===== src/rtl/axi_xbar_pkg.sv =====
// ---------------------------------------------------------------------------
// axi_xbar_pkg
// Shared definitions for the AXI crossbar response-channel arbiters.
//   - RRESP/BRESP encodings
//   - AXI3 burst length limit
//   - R-channel payload struct and arbiter state encoding
// No ports (package).
// ---------------------------------------------------------------------------
package axi_xbar_pkg;

    localparam logic [1:0] RESP_OKAY   = 2'b00;
    localparam logic [1:0] RESP_EXOKAY = 2'b01;
    localparam logic [1:0] RESP_SLVERR = 2'b10;
    localparam logic [1:0] RESP_DECERR = 2'b11;

    // ARLEN is 4 bits in AXI3, so a burst carries at most 16 beats.
    localparam int AXI3_MAX_BEATS = 16;

    localparam int R_ID_W   = 4;
    localparam int R_DATA_W = 32;

    typedef struct packed {
        logic [R_ID_W-1:0]   id;
        logic [R_DATA_W-1:0] data;
        logic [1:0]          resp;
        logic                last;
    } r_chan_t;

    typedef enum logic {
        ARB_IDLE  = 1'b0,
        ARB_BURST = 1'b1
    } arb_state_e;

endpackage


===== src/rtl/rr_prio_sel.sv =====
// ---------------------------------------------------------------------------
// rr_prio_sel
// Combinational round-robin first-one finder. Scans req_i starting at
// ptr_i, wrapping at N (N need not be a power of two), and returns the
// first asserted index.
//   req_i   in  N   request vector
//   ptr_i   in  IW  scan start position (highest priority)
//   idx_o   out IW  first asserted index at or after ptr_i (0 if none)
//   found_o out 1   any request asserted
// ---------------------------------------------------------------------------
module rr_prio_sel #(
    parameter int N  = 4,
    parameter int IW = $clog2(N)
) (
    input  logic [N-1:0]  req_i,
    input  logic [IW-1:0] ptr_i,
    output logic [IW-1:0] idx_o,
    output logic          found_o
);

    // Position k steps after p, wrapped explicitly at N.
    function automatic logic [IW-1:0] slot(logic [IW-1:0] p, int k);
        int s;
        s = int'(p) + k;
        if (s >= N) s = s - N;
        return IW'(s);
    endfunction

    // Scan from the farthest slot back to ptr_i so the nearest hit wins.
    always_comb begin
        idx_o   = '0;
        found_o = 1'b0;
        for (int k = N - 1; k >= 0; k--) begin
            if (req_i[slot(ptr_i, k)]) begin
                idx_o   = slot(ptr_i, k);
                found_o = 1'b1;
            end
        end
    end

endmodule


===== src/rtl/axi_r_arbiter.sv =====
// ---------------------------------------------------------------------------
// axi_r_arbiter
// Shares one master-side AXI R channel among NUM_SLV slave R channels.
// Round-robin at burst granularity: the grant locks from the first beat
// (or first stalled presentation) until the RLAST handshake. Datapath is
// a zero-latency combinational mux; arbitration state is registered.
// Flags bursts longer than MAX_BEATS with a sticky error.
//   aclk, aresetn           clock, async active-low reset
//   s_rvalid/s_rready       per-slave handshake
//   s_rid/s_rdata/s_rresp   packed per-slave payload, slave i at [i*W +: W]
//   s_rlast                 per-slave RLAST
//   m_r*                    master-side R channel
//   m_rsrc                  index of the slave driving the master side
//   busy                    a burst is locked
//   err_overrun             sticky burst-length violation
// ---------------------------------------------------------------------------
module axi_r_arbiter
    import axi_xbar_pkg::*;
#(
    parameter int NUM_SLV    = 4,
    parameter int AXI_ID_W   = 4,
    parameter int AXI_DATA_W = 32,
    parameter int MAX_BEATS  = AXI3_MAX_BEATS
) (
    input  logic                           aclk,
    input  logic                           aresetn,
    input  logic [NUM_SLV-1:0]             s_rvalid,
    output logic [NUM_SLV-1:0]             s_rready,
    input  logic [NUM_SLV*AXI_ID_W-1:0]    s_rid,
    input  logic [NUM_SLV*AXI_DATA_W-1:0]  s_rdata,
    input  logic [NUM_SLV*2-1:0]           s_rresp,
    input  logic [NUM_SLV-1:0]             s_rlast,
    output logic                           m_rvalid,
    input  logic                           m_rready,
    output logic [AXI_ID_W-1:0]            m_rid,
    output logic [AXI_DATA_W-1:0]          m_rdata,
    output logic [1:0]                     m_rresp,
    output logic                           m_rlast,
    output logic [$clog2(NUM_SLV)-1:0]     m_rsrc,
    output logic                           busy,
    output logic                           err_overrun
);

    localparam int IW = $clog2(NUM_SLV);
    localparam int CW = $clog2(MAX_BEATS + 1);

    arb_state_e      state_q, state_d;
    logic [IW-1:0]   rr_ptr_q, rr_ptr_d;
    logic [IW-1:0]   lock_idx_q, lock_idx_d;
    logic [CW-1:0]   beat_cnt_q, beat_cnt_d;
    logic            err_q, err_d;

    logic [IW-1:0]   win_idx;
    logic            win_found;
    logic [IW-1:0]   sel;
    logic            arb_vld;
    logic            hs;

    function automatic logic [IW-1:0] ptr_inc(logic [IW-1:0] p);
        if (p == IW'(NUM_SLV - 1)) return '0;
        return p + 1'b1;
    endfunction

    rr_prio_sel #(
        .N  (NUM_SLV),
        .IW (IW)
    ) u_rr_sel (
        .req_i   (s_rvalid),
        .ptr_i   (rr_ptr_q),
        .idx_o   (win_idx),
        .found_o (win_found)
    );

    // State register
    always_ff @(posedge aclk or negedge aresetn) begin
        if (!aresetn) begin
            state_q    <= ARB_IDLE;
            rr_ptr_q   <= '0;
            lock_idx_q <= '0;
            beat_cnt_q <= '0;
            err_q      <= 1'b0;
        end else begin
            state_q    <= state_d;
            rr_ptr_q   <= rr_ptr_d;
            lock_idx_q <= lock_idx_d;
            beat_cnt_q <= beat_cnt_d;
            err_q      <= err_d;
        end
    end

    // Next-state logic
    always_comb begin
        state_d    = state_q;
        rr_ptr_d   = rr_ptr_q;
        lock_idx_d = lock_idx_q;
        beat_cnt_d = beat_cnt_q;
        err_d      = err_q;
        hs         = m_rvalid & m_rready;

        // A non-last handshake on the MAX_BEATS-th beat means the burst overran.
        if (hs && !m_rlast && beat_cnt_q == CW'(MAX_BEATS - 1))
            err_d = 1'b1;

        case (state_q)
            ARB_IDLE: begin
                if (win_found) begin
                    if (hs && m_rlast) begin
                        rr_ptr_d   = ptr_inc(win_idx);
                        beat_cnt_d = '0;
                    end else begin
                        // Lock even on a stalled first beat so the grant
                        // cannot move while the master holds off.
                        state_d    = ARB_BURST;
                        lock_idx_d = win_idx;
                        beat_cnt_d = hs ? CW'(1) : '0;
                    end
                end
            end
            ARB_BURST: begin
                if (hs) begin
                    if (m_rlast) begin
                        state_d    = ARB_IDLE;
                        rr_ptr_d   = ptr_inc(lock_idx_q);
                        beat_cnt_d = '0;
                    end else if (beat_cnt_q != CW'(MAX_BEATS)) begin
                        beat_cnt_d = beat_cnt_q + 1'b1;
                    end
                end
            end
            default: state_d = ARB_IDLE;
        endcase
    end

    // Output logic: grant select and combinational datapath mux
    always_comb begin
        sel      = (state_q == ARB_BURST) ? lock_idx_q : win_idx;
        arb_vld  = (state_q == ARB_BURST) | win_found;
        m_rvalid = 1'b0;
        m_rid    = '0;
        m_rdata  = '0;
        m_rresp  = '0;
        m_rlast  = 1'b0;
        s_rready = '0;
        for (int i = 0; i < NUM_SLV; i++) begin
            if (IW'(i) == sel) begin
                m_rvalid    = s_rvalid[i];
                m_rid       = s_rid[i*AXI_ID_W +: AXI_ID_W];
                m_rdata     = s_rdata[i*AXI_DATA_W +: AXI_DATA_W];
                m_rresp     = s_rresp[i*2 +: 2];
                m_rlast     = s_rlast[i];
                s_rready[i] = m_rready & arb_vld;
            end
        end
    end

    assign m_rsrc      = sel;
    assign busy        = (state_q == ARB_BURST);
    assign err_overrun = err_q;

endmodule


===== config.mk =====
export PLATFORM = ihp-sg13g2
export DESIGN_NAME = axi_r_arbiter
export DESIGN_NICKNAME = d
export VERILOG_FILES = /design/src/rtl/axi_xbar_pkg.sv /design/src/rtl/rr_prio_sel.sv /design/src/rtl/axi_r_arbiter.sv
export SDC_FILE = /design/constraint.sdc
export NUM_CORES = 1
export LEC_CHECK = 0
export BUFFER_PORTS_ARGS = -buffer_cell sg13g2_buf_2
export CAP_MARGIN = 20
export CORE_ASPECT_RATIO = 0.6
export CORE_UTILIZATION = 35
export DETAILED_ROUTE_END_ITERATION = 10
export HOLD_SLACK_MARGIN = 0.12
export PLACE_DENSITY = 0.87
export SLEW_MARGIN = 20
export SYNTH_ARGS = -nofsm -noshare
export SYNTH_HDL_FRONTEND = slang
export SYNTH_SLANG_ARGS = --single-unit
export TNS_END_PERCENT = 5

===== constraint.sdc =====
create_clock -name aclk -period 3.9 [get_ports aclk]
set_clock_uncertainty 0.1 [all_clocks]
set_input_delay 0.78 -clock aclk [delete_from_list [all_inputs] [get_ports aclk]]
set_output_delay 0.78 -clock aclk [all_outputs]
set_load 0.02 [all_outputs]

==> results of run 1 <==
==> sequential cells by signal (all words and copies together), names as in the netlist <==
signal	flops
beat_cnt_q	5
busy	1
err_overrun	1
lock_idx_q	2
rr_ptr_q	2
==> cell families after synthesis <==
| logic type | count (synthesis) | share of synthesized area [%] |
|---|---|---|
| AND/OR/NAND/NOR | 54 | 15.61 |
| AO/OA/AOI/OAI | 22 | 6.996 |
| flip-flops | 11 | 17.04 |
| XOR/XNOR | 3 | 1.377 |
| multiplexers | 47 | 52.84 |
| buffers and inverters | 22 | 6.139 |
==> critical path: stages <==
cell	delay [ps]
buf_2	90
nor2b_1	90
o21ai_1	110
and3_1	230
nor2b_1	160
a21oi_2	120
inv_2	170
buf_2	210
buf_1	260
mux4_1	190
buf_2	110
==> routing by layer <==
metal / track usage [%] / up-vias
Metal2: 23.80 / 978
Metal5: 0 / -
Metal4: 0.1033 / 0
Metal3: 16.38 / 52
Metal1: - / 1122
==> placed cells by master, fill, tap and decap left out, types with 5 or more instances in the layout <==
master    instances
buf_2           213
mux4_1           41
o21ai_1          11
dfrbpq_1         11
buf_1             9
inv_1             8
nand2_1           8
nor3_1            7
nor2b_1           6
nor2_1            6
mux2_1            6
nand3_1           6
a21oi_1           5
==> final cells by class <==
class | count | area, µm² | share of cell area (%)
sequential | 11 | 538.9 | 10.60
inverter | 9 | 52.62 | 1.035
clock inverter | 1 | 5.443 | 0.1071
clock buffer | 3 | 43.55 | 0.8568
timing repair buffer | 223 | 2012 | 39.59
multi-input combinational | 126 | 2429 | 47.80
==> stage by stage <==
stage          setup slack [ps]  instance area, µm²
6_report                  504.6                5082
5_1_grt                   384.0                5082
2_1_floorplan              1150                3163
3_3_place_gp              629.6                5033
4_1_cts                   511.5                5082
3_5_place_dp              514.4                5033
==> path summary, 6_finish.rpt <==
path                        startpoint             to  slack, ps
hold / removal             err_overrun    err_overrun        180
setup / recovery           s_rvalid[0]     m_rdata[5]        500
max in group asynchronous      aresetn  beat_cnt_q[2]       2700
min in group asynchronous      aresetn    rr_ptr_q[1]        690
setup reg to reg           rr_ptr_q[1]  lock_idx_q[0]       2210
hold reg to reg            err_overrun    err_overrun        180
==> power groups by stage <==
stage | combinational [mW] | sequential (mW) | clock (mW)
6_report | 1.64 | 0.246 | 0.0552
5_1_grt | 1.73 | 0.251 | 0.0610
4_1_cts | 1.65 | 0.246 | 0.0567
3_5_place_dp | 1.65 | 0.247 | 0
3_3_place_gp | 1.63 | 0.243 | 0
2_1_floorplan | 1.21 | 0.229 | 0
==> results by stage, run 1 <==
Status:
- The flow ran to the end, and the final reports show no timing, DRC or antenna violations.

Clocking:
- In this run, CTS created clock tree buffers numbering 3.
- In this run the number of H-tree levels came out at 1.
- The number of setup buffers added after CTS is 0.
- The hold buffer count at CTS is 0.
- The clock latency of the later-clocked register in the worst-skew pair is 170 ps.
- TritonCTS built the clock tree.
- The maximum clock insertion buffer count is 2.
- Clock-pin slew was measured on the worst setup and hold paths at 40 ps.
- The clock drives 11 sinks.
- The tree is rooted in a buf_4.
- Once the clock tree was built, the resizer swapped 0 gates to a different size.

Placement:
- The HPWL after detailed placement is 11990 µm.
- In this run, placement finished with an instance count of 369.
- The total of buffers placed on input and output ports is 210.
- The placer congestion estimate is 0.6592.

Pwr:
- The leakage power figure is 269.0 nW.
- IR analysis of the VDD net gives a maximum drop of 0.005120 V.
- Combinational logic burns 84.5% of the power.
- The overall power consumption is 1.945 mW.
- The clock network burns 2.8% of the power.
- Dividing total power by cell area gives a power density of 382.7 nW/µm².
- Net switching is 41.54% of the power.
- The part of the total power dissipated in sequential elements is 12.6%.
- The power spent charging and discharging nets is 0.8081 mW.
- The internal power is 1.137 mW.

Routing:
- The total routed wire length on the Metal2 layer is 6989 µm.
- The Metal3 layer wire length in the routed design is 6058 µm.
- The highest metal layer carrying signal wires in the routed design is Metal4.
- In the routed design, unresolved DRC markers number 0.
- The average routed wire per standard cell is 35.62 µm.
- After detailed routing, the number of vias per cell comes to 5.769.
- The count of antenna-violating nets left after detailed routing is 0.
- The amount of wire on Metal4 after detailed routing is 238 µm.
- The detailed-routing iteration count for the pre-antenna-repair pass is 4.
- For this block, the initial DRC count from the detailed router was 70.
- The final layout contains routed wiring with a total length of 13290 µm.
- The final route contains 2152 vias.

Hold path:
- The tightest min-delay check is of the flip-flop to flip-flop type.
- The worst hold path depth is 2.

Die:
- Row generation in the floorplan step produced 19 rows.
- The die covers 17130 µm².
- Once the floorplan was initialized, standard cells occupied 35.98% of the core.
- The die extent in x is 157.7 µm.
- The die boundary height is 108.6 µm.
- Pin placement for this block handled 211 I/O pins.
- The core area is 8791 µm².
- The number of well taps is 0.

Finish:
- Counting the fill cells in the layout gives 490.
- The count of cells in the finished layout, fillers not included, comes to 373.
- The post-route netlist has 59.25% of its cells at a drive strength greater than 1.
- Relative to the synthesized area, the layout overhead comes to 60.70%.
- The post-layout net count is 537.
- The repair_antennas step left the layout with diodes totalling 0.
- The final standard cell utilization of the core is 57.81%.

Critical path:
- Of all nets on the critical path, the largest fanout is 8.
- STA puts the critical path data required time at 3020 ps.
- The type of destination of the critical path is a primary output.
- The worst setup path category is input port to primary output.
- The type of origin of the critical path is an input port.
- The worst endpoint data arrival time is 2520 ps.
- Measured in cells, the most critical reg-to-reg path has a length of 6.

Logic synthesis:
- The number of library cell types mapped by synthesis is 29.
- The yosys synthesis warning count is 1.
- Ranked by instance count, the synthesized netlist is headed by mux4_1, dfrbpq_1, o21ai_1.
- The number of standard cells after synthesis is 159.
- The cell taking the most area after synthesis is mux4_1.
- Each instance of the synthesized netlist takes up on average 19.89 µm².
- Among all flip-flop cells after synthesis, the most frequent one is dfrbpq_1.
- Summed over its instances, the top area cell type makes up 49.40% of the synthesized netlist area.
- The number of nets in the synthesized netlist is 322.
- Sorting the synthesized cells by area gives the leading types as mux4_1, dfrbpq_1, mux2_1.
- After synthesis the netlist holds a flip-flop and latch count of 11.
- The cell area that synthesis handed to floorplanning was 3162 µm².
- In the post-synthesis netlist, the cell with the most instances is mux4_1.
- For this run, the register share of the synthesized area comes to 17.04%.

Timing:
- Setup repair after global routing left no endpoint under its margin.
- At the pin with the least slew margin, the transition time is 362.2 ps.
- Summed over all failing endpoints, the final setup total negative slack is 0 ps.
- The count of pins over their slew limit is 0.
- The final hold violation count is 0.
- The smallest clock period supported by the final layout is computed as 3395 ps.
- Setup violations remaining at the end of the flow were counted as 0.
- Of the available clock period, the critical path in the final layout requires 87.06%.
- Derived from the worst setup path, the maximum achievable clock frequency is 294.5 MHz.
- On the final layout, the worst hold slack is 182.8 ps.
- The number of max-fanout violations in the final report came to 0.
- The relative max-transition margin is 85.56%.

Run:
- The tool flagged a number of max-cap violations equal to 0.

GRT:
- The via count of the first global-routing pass was 2395.
- The first global-routing pass estimated 19110 µm of wire.
- Global routing finished with a remaining overflow of 0.
- Entering global routing, the biggest net connects 9 pins.
- The initial antenna violation count is 0.
- The overall routing resource usage is 9.899%.
No activity file was read; power rests on OpenSTA's default activity.
==> run 2, diff against run 1 <==
--- a/config.mk
+++ b/config.mk
@@ -10,6 +10,7 @@
 export CORE_ASPECT_RATIO = 0.6
 export CORE_UTILIZATION = 35
 export DETAILED_ROUTE_END_ITERATION = 10
+export GPL_TIMING_DRIVEN = 0
 export HOLD_SLACK_MARGIN = 0.12
 export PLACE_DENSITY = 0.87
 export SLEW_MARGIN = 20
==> constraint.sdc (replaced) <==
create_clock -name aclk -period 3.79 [get_ports aclk]
set_clock_uncertainty 0.1 [all_clocks]
set_input_delay 0.758 -clock aclk [delete_from_list [all_inputs] [get_ports aclk]]
set_output_delay 0.758 -clock aclk [all_outputs]
set_load 0.02 [all_outputs]
==> results by stage, run 2 (synthesis results as in run 1) <==
Timing:
- The number of max-fanout violations in the final report is 0 (unchanged).
- The slew at the pin with the worst max-slew slack is 416.0 ps (was 362.2 ps).
- The count of pins over their slew limit came to 0 (unchanged).
- Derived from the worst setup path, the maximum achievable clock frequency is 301.1 MHz.
- The final number of setup-violating endpoints came to 0 (unchanged).
- The relative max-transition margin came to 83.41% (was 85.56%).
- The setup TNS was 0 ps (unchanged).
- The shortest clock period the worst path allows after layout is 3321 ps.
- RSZ-0062 raised after global routing: no (unchanged).
- The final hold violation count is 0 (unchanged).
- The part of the cycle the worst path needs is 87.63%.

Finish:
- The layout cell share with drive strength beyond 1 came to 59.01% (was 59.25%).
- The total of fill cells in the finished design is 485 (was 490).
- The post-layout net count is 547 (was 537).
- Regs by FF count: beat_cnt_q: 5 flops, lock_idx_q: 2 flops, rr_ptr_q: 2 flops (unchanged).
- The area added between synthesis and finish is 64.08% (was 60.70%).
- The largest register by flop count is beat_cnt_q (unchanged).
- The footprint of the multi-input gates came to 2429 µm² (unchanged).
- Commonest non-fill, non-tap cells in the layout: buf_2, mux4_1, buf_1 (was buf_2, mux4_1, o21ai_1, dfrbpq_1, buf_1).
- The most common cell after layout, fill and taps aside is buf_2 (unchanged).
- The total area of sequential cells is 538.9 µm² (unchanged).
- The count of antenna diodes in the layout is 0 (unchanged).
- The number of flip-flops under the largest register name is 5 (unchanged).

Pwr:
- The areal power density over the cells is 402.9 nW/µm² (was 382.7 nW/µm²).
- The power spent charging and discharging nets is 0.8695 mW (was 0.8081 mW).
- The part of the total power dissipated in sequential elements is 11.6% (was 12.6%).
- The overall power consumption came to 2.091 mW (was 1.945 mW).
- The net switching share of the total power is 41.58% (was 41.54%).
- The largest vdd supply drop is 0.006550 V (was 0.005120 V).
- The combinational group share of total power came to 85.8% (was 84.5%).
- The internal power is 1.221 mW (was 1.137 mW).
- The leakage power figure came to 263.0 nW (was 269.0 nW).
- The clock network fraction of design power is 2.6% (was 2.8%).

Clocking:
- The hold buffer count at CTS is 0 (unchanged).
- The CTS tree was built (unchanged).
- The sink count of the clock tree is 11 (unchanged).
- The total clock buffers created by CTS is 3 (unchanged).
- The H-tree depth is 1 (unchanged).
- The post-CTS repair timing setup buffer count is 0 (unchanged).
- The clock latency of the later-clocked register in the worst-skew pair came to 170 ps (about the same).
- The number of resized instances in the post-cts repair step is 0 (unchanged).
- The maximum clock insertion buffer count is 2 (unchanged).
- The clock transition at the registers of the reported paths is 40 ps (about the same).
- The root buffer selected by CTS is buf_4 (unchanged).

GRT:
- The first-pass GRT wire length is 19660 µm (was 19110 µm).
- The overall routing resource usage was 10.31% (was 9.899%).
- The initial antenna violation count is 0 (unchanged).
- The maximum number of pins on one net before global-route repair is 9 (unchanged).
- The via count of the first global-routing pass is 2481 (was 2395).
- The total overflow reported by the global router is 0 (unchanged).

Critical path:
- Sequence of cells on the critical path: buf_2 -> nor2b_1 -> o21ai_1 -> and3_1 -> buf_2 -> nor2b_1 -> a21oi_2 -> inv_2 -> buf_8 -> buf_1 -> mux4_1 -> buf_2 (was buf_2 -> nor2b_1 -> o21ai_1 -> and3_1 -> nor2b_1 -> a21oi_2 -> inv_2 -> buf_2 -> buf_1 -> mux4_1 -> buf_2).
- The data required time at the worst endpoint is 2930 ps (was 3020 ps).
- The cell repeated most along the worst path is buf_2 (unchanged).
- The slowest library cell on the worst path is mux4_1 (was buf_1).
- The biggest fanout along the worst timing path is 8 (unchanged).
- The worst setup path category is input port to primary output (unchanged).
- The type of origin of the critical path is an input port (unchanged).
- The worst endpoint data arrival time was 2460 ps (was 2520 ps).
- The largest stage delay on the critical path is 330 ps (was 260 ps).
- The type of destination of the critical path is a primary output (unchanged).

Placement:
- The placer congestion estimate came to 0.6646 (was 0.6592).
- The HPWL after detailed placement is 12650 µm (was 11990 µm).
- The total of buffers placed on input and output ports came to 210 (unchanged).

Run:
- The max-capacitance violation count was 0 (unchanged).

Die:
- The core area is 8791 µm² (unchanged).
- The die extent in x was 157.7 µm (unchanged).
- The floorplan die area is 17130 µm² (unchanged).
- The number of well taps is 0 (unchanged).
- The effective utilization at floorplan came to 35.98% (unchanged).
- The standard-cell row count is 19 (unchanged).
- The number of top-level pins is 211 (unchanged).
- The die boundary height is 108.6 µm (unchanged).

Routing:
- The detailed-routing iteration count for the pre-antenna-repair pass was 4 (unchanged).
- The initial detailed-routing violation count came to 69 (was 70).
- The amount of wire on Metal4 after detailed routing was 157 µm (was 238 µm).
- The number of remaining DRC errors came to 0 (unchanged).
- The count of antenna-violating nets left after detailed routing is 0 (unchanged).
- The average routed wire per standard cell is 36.22 µm (was 35.62 µm).
- The post-detailed-routing wire length came to 13870 µm (was 13290 µm).
- The Metal3 layer wire length in the routed design is 6514 µm (was 6058 µm).
- The number of vias in the routed layout was 2205 (was 2152).
- The number of vias per cell after detailed routing is 5.757 (was 5.769).
- The total routed wire length on the Metal2 layer is 7200 µm (was 6989 µm).

Status:
- Run status: completed (unchanged).

Hold path:
- The class of the tightest hold or removal check is flip-flop to flip-flop (unchanged).
-- run 2: power groups by stage --
| stage | Clock (mW) | Sequential, mW | Combinational [mW] |
|---|---|---|---|
| finish | 0.0543 | 0.242 | 1.79 |
| global route | 0.0584 | 0.246 | 1.89 |
| CTS | 0.0550 | 0.241 | 1.81 |
| detailed placement | 0 | 0.242 | 1.80 |
| global placement | 0 | 0.241 | 1.71 |
| floorplan | 0 | 0.235 | 1.25 |
-- run 2: metal layers --
layer / share of wire (%) / GRT usage (%)
Metal2: 52 / 24.39
Metal3: 47 / 17.46
Metal4: 1.1 / 0
Metal5: 0 / 0
-- run 2: metrics by stage --
step                cell area (µm²)  setup WS, ps  util [%]  hold WS, ps  std cells
floorplan                      3163          1084         -        194.0        159
global placement               5068         801.7     57.65        176.1        369
detailed placement             5140         471.9     58.47        183.2        379
CTS                            5189         465.4     59.03        195.7        383
global route                   5189         343.8     59.03        224.3        383
finish                         5189         468.7     59.03        188.1        383
-- run 2: critical path: cells and delay by family --
kind / cells / cell delay (ps)
compound gates: 2 / 200
buf+inv: 6 / 820
mux: 1 / 330
simple gates: 3 / 350
-- run 2: area by class of cell --
cell class	count	area share (%)
Inverter	9	1.014
Buffer	13	2.727
Clock inverter	1	0.1049
Timing Repair Buffer	220	38.11
Multi-Input combinational cell	126	46.82
Clock buffer	3	0.8392
Sequential cell	11	10.38
-- run 2: final timing paths --
| check | cells after the start | startpoint | slack (ps) | to |
|---|---|---|---|---|
| setup / recovery | 12 | s_rvalid[2] | 470 | m_rid[2] |
| min in group asynchronous | 1 | aresetn | 680 | busy |
| hold reg to reg | 2 | err_overrun | 190 | err_overrun |
| max in group asynchronous | 2 | aresetn | 2600 | beat_cnt_q[2] |
| setup reg to reg | 6 | rr_ptr_q[1] | 2120 | lock_idx_q[1] |
| hold / removal | 2 | err_overrun | 190 | err_overrun |
==> run 3, diff against run 2 <==
--- a/config.mk
+++ b/config.mk
@@ -16,5 +16,6 @@
 export SLEW_MARGIN = 20
 export SYNTH_ARGS = -nofsm -noshare
 export SYNTH_HDL_FRONTEND = slang
+export SYNTH_HIERARCHICAL = 1
 export SYNTH_SLANG_ARGS = --single-unit
 export TNS_END_PERCENT = 5
==> results by stage, run 3 <==
Status:
- Run status: completed (unchanged).

Routing:
- The detailed-routing iteration count for the pre-antenna-repair pass is 4 (unchanged).
- The total routed wire length on the Metal2 layer came to 6639 µm (was 7200 µm).
- The number of vias per cell after detailed routing is 5.703 (was 5.757).
- The post-detailed-routing wire length is 13870 µm (unchanged).
- The amount of wire on Metal4 after detailed routing is 264 µm (was 157 µm).
- The Metal3 layer wire length in the routed design is 6969 µm (was 6514 µm).
- The average routed wire per standard cell came to 36.41 µm (was 36.22 µm).
- The number of vias in the routed layout is 2173 (was 2205).
- The count of antenna-violating nets left after detailed routing is 0 (unchanged).
- The initial detailed-routing violation count came to 96 (was 69).
- The number of remaining DRC errors came to 0 (unchanged).

Logic synthesis:
- Leading cell types by count after synthesis: mux4_1, dfrbpq_1, nor2_1, nor2b_1, nand2_1 (was mux4_1, dfrbpq_1, o21ai_1).
- The share of the synthesized area in the top cell type is 48.53% (was 49.40%).
- The most used flip-flop cell after synthesis was dfrbpq_1 (unchanged).
- The sequential fraction of the synthesis area is 17.16% (was 17.04%).
- The number of flip-flops and latches in the synthesized netlist is 11 (unchanged).
- The net count of the mapped netlist is 319 (was 322).
- The yosys synthesis warning count was 4 (was 1).
- The post-synthesis average cell area is 20.13 µm² (was 19.89 µm²).
- Synth area leaders: mux4_1, dfrbpq_1, mux2_1 (unchanged).
- The area of the mapped netlist came to 3141 µm² (was 3162 µm²).
- The cell with the most instances after synthesis is mux4_1 (unchanged).
- The cell taking the most area after synthesis is mux4_1 (unchanged).
- The number of standard cells after synthesis is 156 (was 159).
- The number of library cell types mapped by synthesis came to 28 (was 29).

Finish:
- The most common cell after layout, fill and taps aside is buf_2 (unchanged).
- The post-layout net count is 545 (was 547).
- The largest register by flop count was beat_cnt_q (unchanged).
- Regs by FF count: beat_cnt_q: 5 flops, lock_idx_q: 2 flops, rr_ptr_q: 2 flops (unchanged).
- The area added between synthesis and finish came to 64.76% (was 64.08%).
- Commonest non-fill, non-tap cells in the layout: buf_2, mux4_1, buf_1 (unchanged).
- The total of fill cells in the finished design is 455 (was 485).
- The number of flip-flops under the largest register name is 5 (unchanged).
- The count of antenna diodes in the layout came to 0 (unchanged).
- The layout cell share with drive strength beyond 1 is 58.79% (was 59.01%).

Die:
- The floorplan die area is 17050 µm² (was 17130 µm²).
- The standard-cell row count was 19 (unchanged).
- The die extent in x is 157.3 µm (was 157.7 µm).
- The number of top-level pins is 211 (unchanged).
- The die boundary height is 108.4 µm (was 108.6 µm).
- The core area is 8756 µm² (was 8791 µm²).
- The number of well taps is 0 (unchanged).
- The effective utilization at floorplan came to 35.87% (was 35.98%).

Timing:
- The worst hold margin was 190.4 ps (was 188.1 ps).
- The peak clock frequency supported by timing is 287.3 MHz (was 301.1 MHz).
- The shortest clock period the worst path allows after layout is 3480 ps (was 3321 ps).
- RSZ-0062 raised after global routing: no (unchanged).
- The slew at the pin with the worst max-slew slack is 464.0 ps (was 416.0 ps).
- The final critical-path setup slack came to 309.9 ps (was 468.7 ps).
- The final hold violation count is 0 (unchanged).
- The part of the cycle the worst path needs came to 91.82% (was 87.63%).
- The count of pins over their slew limit is 0 (unchanged).
- The setup TNS was 0 ps (unchanged).
- The number of max-fanout violations in the final report is 0 (unchanged).
- The relative max-transition margin is 81.49% (was 83.41%).
- The final number of setup-violating endpoints is 0 (unchanged).

Clocking:
- The CTS tree is built (unchanged).
- The post-CTS repair timing setup buffer count is 0 (unchanged).
- The H-tree depth came to 1 (unchanged).
- The number of resized instances in the post-cts repair step is 0 (unchanged).
- The maximum clock insertion buffer count is 2 (unchanged).
- The sink count of the clock tree is 11 (unchanged).
- The hold buffer count at CTS came to 0 (unchanged).
- The root buffer selected by CTS is buf_4 (unchanged).
- The total clock buffers created by CTS is 3 (unchanged).
- The clock transition at the registers of the reported paths is 40 ps (about the same).
- The clock latency of the later-clocked register in the worst-skew pair is 170 ps (about the same).

Critical path:
- The worst setup path category is input port to primary output (unchanged).
- The largest stage delay on the critical path is 380 ps (was 330 ps).
- The type of destination of the critical path is a primary output (unchanged).
- Sequence of cells on the critical path: buf_2 -> nand2b_1 -> o21ai_1 -> a221oi_1 -> mux2_1 -> buf_2 -> buf_2 -> buf_1 -> mux4_1 -> buf_2 (was buf_2 -> nor2b_1 -> o21ai_1 -> and3_1 -> buf_2 -> nor2b_1 -> a21oi_2 -> inv_2 -> buf_8 -> buf_1 -> mux4_1 -> buf_2).
- The worst endpoint data arrival time is 2620 ps (was 2460 ps).
- The type of origin of the critical path is an input port (unchanged).
- The data required time at the worst endpoint is 2930 ps (about the same).
- The reg-to-reg critical path startpoint is rr_ptr_q[0] (was rr_ptr_q[1]).
- The cell repeated most along the worst path is buf_2 (unchanged).
- The slack of the worst reg-to-reg path is 1560 ps (was 2120 ps).
- The biggest fanout along the worst timing path is 8 (unchanged).
- The destination of the worst register-to-register timing path is lock_idx_q[0] (was lock_idx_q[1]).
- The slowest library cell on the worst path was a221oi_1 (was mux4_1).
- The number of cell instances on the worst register-to-register path was 11 (was 6).

Hold path:
- The destination of the worst hold path is err_overrun (unchanged).
- The origin of the worst min-delay path is err_overrun (unchanged).
- The class of the tightest hold or removal check is flip-flop to flip-flop (unchanged).
- The worst hold path depth is 1 (was 2).

Placement:
- The HPWL after detailed placement is 12500 µm (was 12650 µm).
- The total of buffers placed on input and output ports came to 210 (unchanged).
- The worst slack after detailed placement is 357.0 ps (was 471.9 ps).
- The placer congestion estimate is 0.7325 (was 0.6646).

Pwr:
- The areal power density over the cells was 361.1 nW/µm² (was 402.9 nW/µm²).
- The largest vdd supply drop is 0.003900 V (was 0.006550 V).
- The leakage power figure is 270.0 nW (was 263.0 nW).

GRT:
- The initial antenna violation count came to 0 (unchanged).
- The overall routing resource usage was 10.45% (was 10.31%).
- The total overflow reported by the global router is 0 (unchanged).
- The first-pass GRT wire length is 19790 µm (was 19660 µm).
- The maximum number of pins on one net before global-route repair is 9 (unchanged).
- The via count of the first global-routing pass is 2416 (was 2481).

Run:
- The max-capacitance violation count came to 0 (unchanged).
[run 3: cell types whose count changed after synthesis, sizes merged, moves of 3 or more]
cell	previous run	this run
nor2	6	11
a21o	0	3
and2	4	7
inv	9	5
nor2b	6	12
nor3	7	2
o21ai	11	7
[run 3: final cells by class]
type | instances | area, µm² | area share, %
multi-input cells | 127 | 2408 | 46.53
clock buffers | 3 | 43.55 | 0.8415
clock inverters | 1 | 5.443 | 0.1052
flip-flops and latches | 11 | 538.9 | 10.41
repair buffers | 221 | 1985 | 38.36
inverters | 5 | 27.22 | 0.5259
plain buffers | 13 | 166.9 | 3.226
[run 3: kinds of logic (layout without fill, tap and decap cells)]
group / Yosys count / after routing / share of synthesized area, %
AO/OA/AOI/OAI: 24 / 24 / 8.082
buffers and inverters: 18 / 243 / 6.182
flip-flops: 11 / 11 / 17.16
multiplexers: 47 / 47 / 52.57
AND/OR/NAND/NOR: 56 / 56 / 16.00
[run 3: worst max-delay path by stage]
stage                     start          end  slack [ps]  depth (start not counted)
floorplan           s_rvalid[3]   m_rdata[0]         990                          7
global placement    s_rvalid[3]   m_rdata[4]         630                          9
detailed placement  s_rvalid[3]  m_rdata[10]         360                         10
CTS                 s_rvalid[3]  m_rdata[10]         350                         10
global route        s_rvalid[3]  m_rdata[24]         190                         10
finish              s_rvalid[3]  m_rdata[10]         310                         10
[run 3: report_power, final]
group / switching, mW / total [mW] / internal [mW]
registers: 0.0467 / 0.275 / 0.229
clock network: 0.0249 / 0.0549 / 0.0299
logic: 0.674 / 1.54 / 0.865
[run 3: metal layers]
layer,part of all wire (%),GRT usage (%),vias to the layer above
Metal5,0,0,-
Metal4,1.9,0.05181,0
Metal3,50,19.12,66
Metal2,48,22.93,971
Metal1,-,-,1136
[run 3: critical path: cells and delay by family]
kind / cells / cell delay [ps]
AOI/OAI and AO/OA: 2 / 430
and+or+nand+nor: 1 / 90
muxes: 2 / 530
buffers and inverters: 5 / 830
[run 3: per-stage QoR]
step / util, % / total power [mW] / area (µm²) / std cells
2_1_floorplan: - / 1.373 / 3141 / 156
3_3_place_gp: 57.63 / 1.761 / 5046 / 366
3_5_place_dp: 58.54 / 1.819 / 5126 / 377
4_1_cts: 59.10 / 1.875 / 5175 / 381
5_1_grt: 59.10 / 1.970 / 5175 / 381
6_report: 59.10 / 1.869 / 5175 / 381
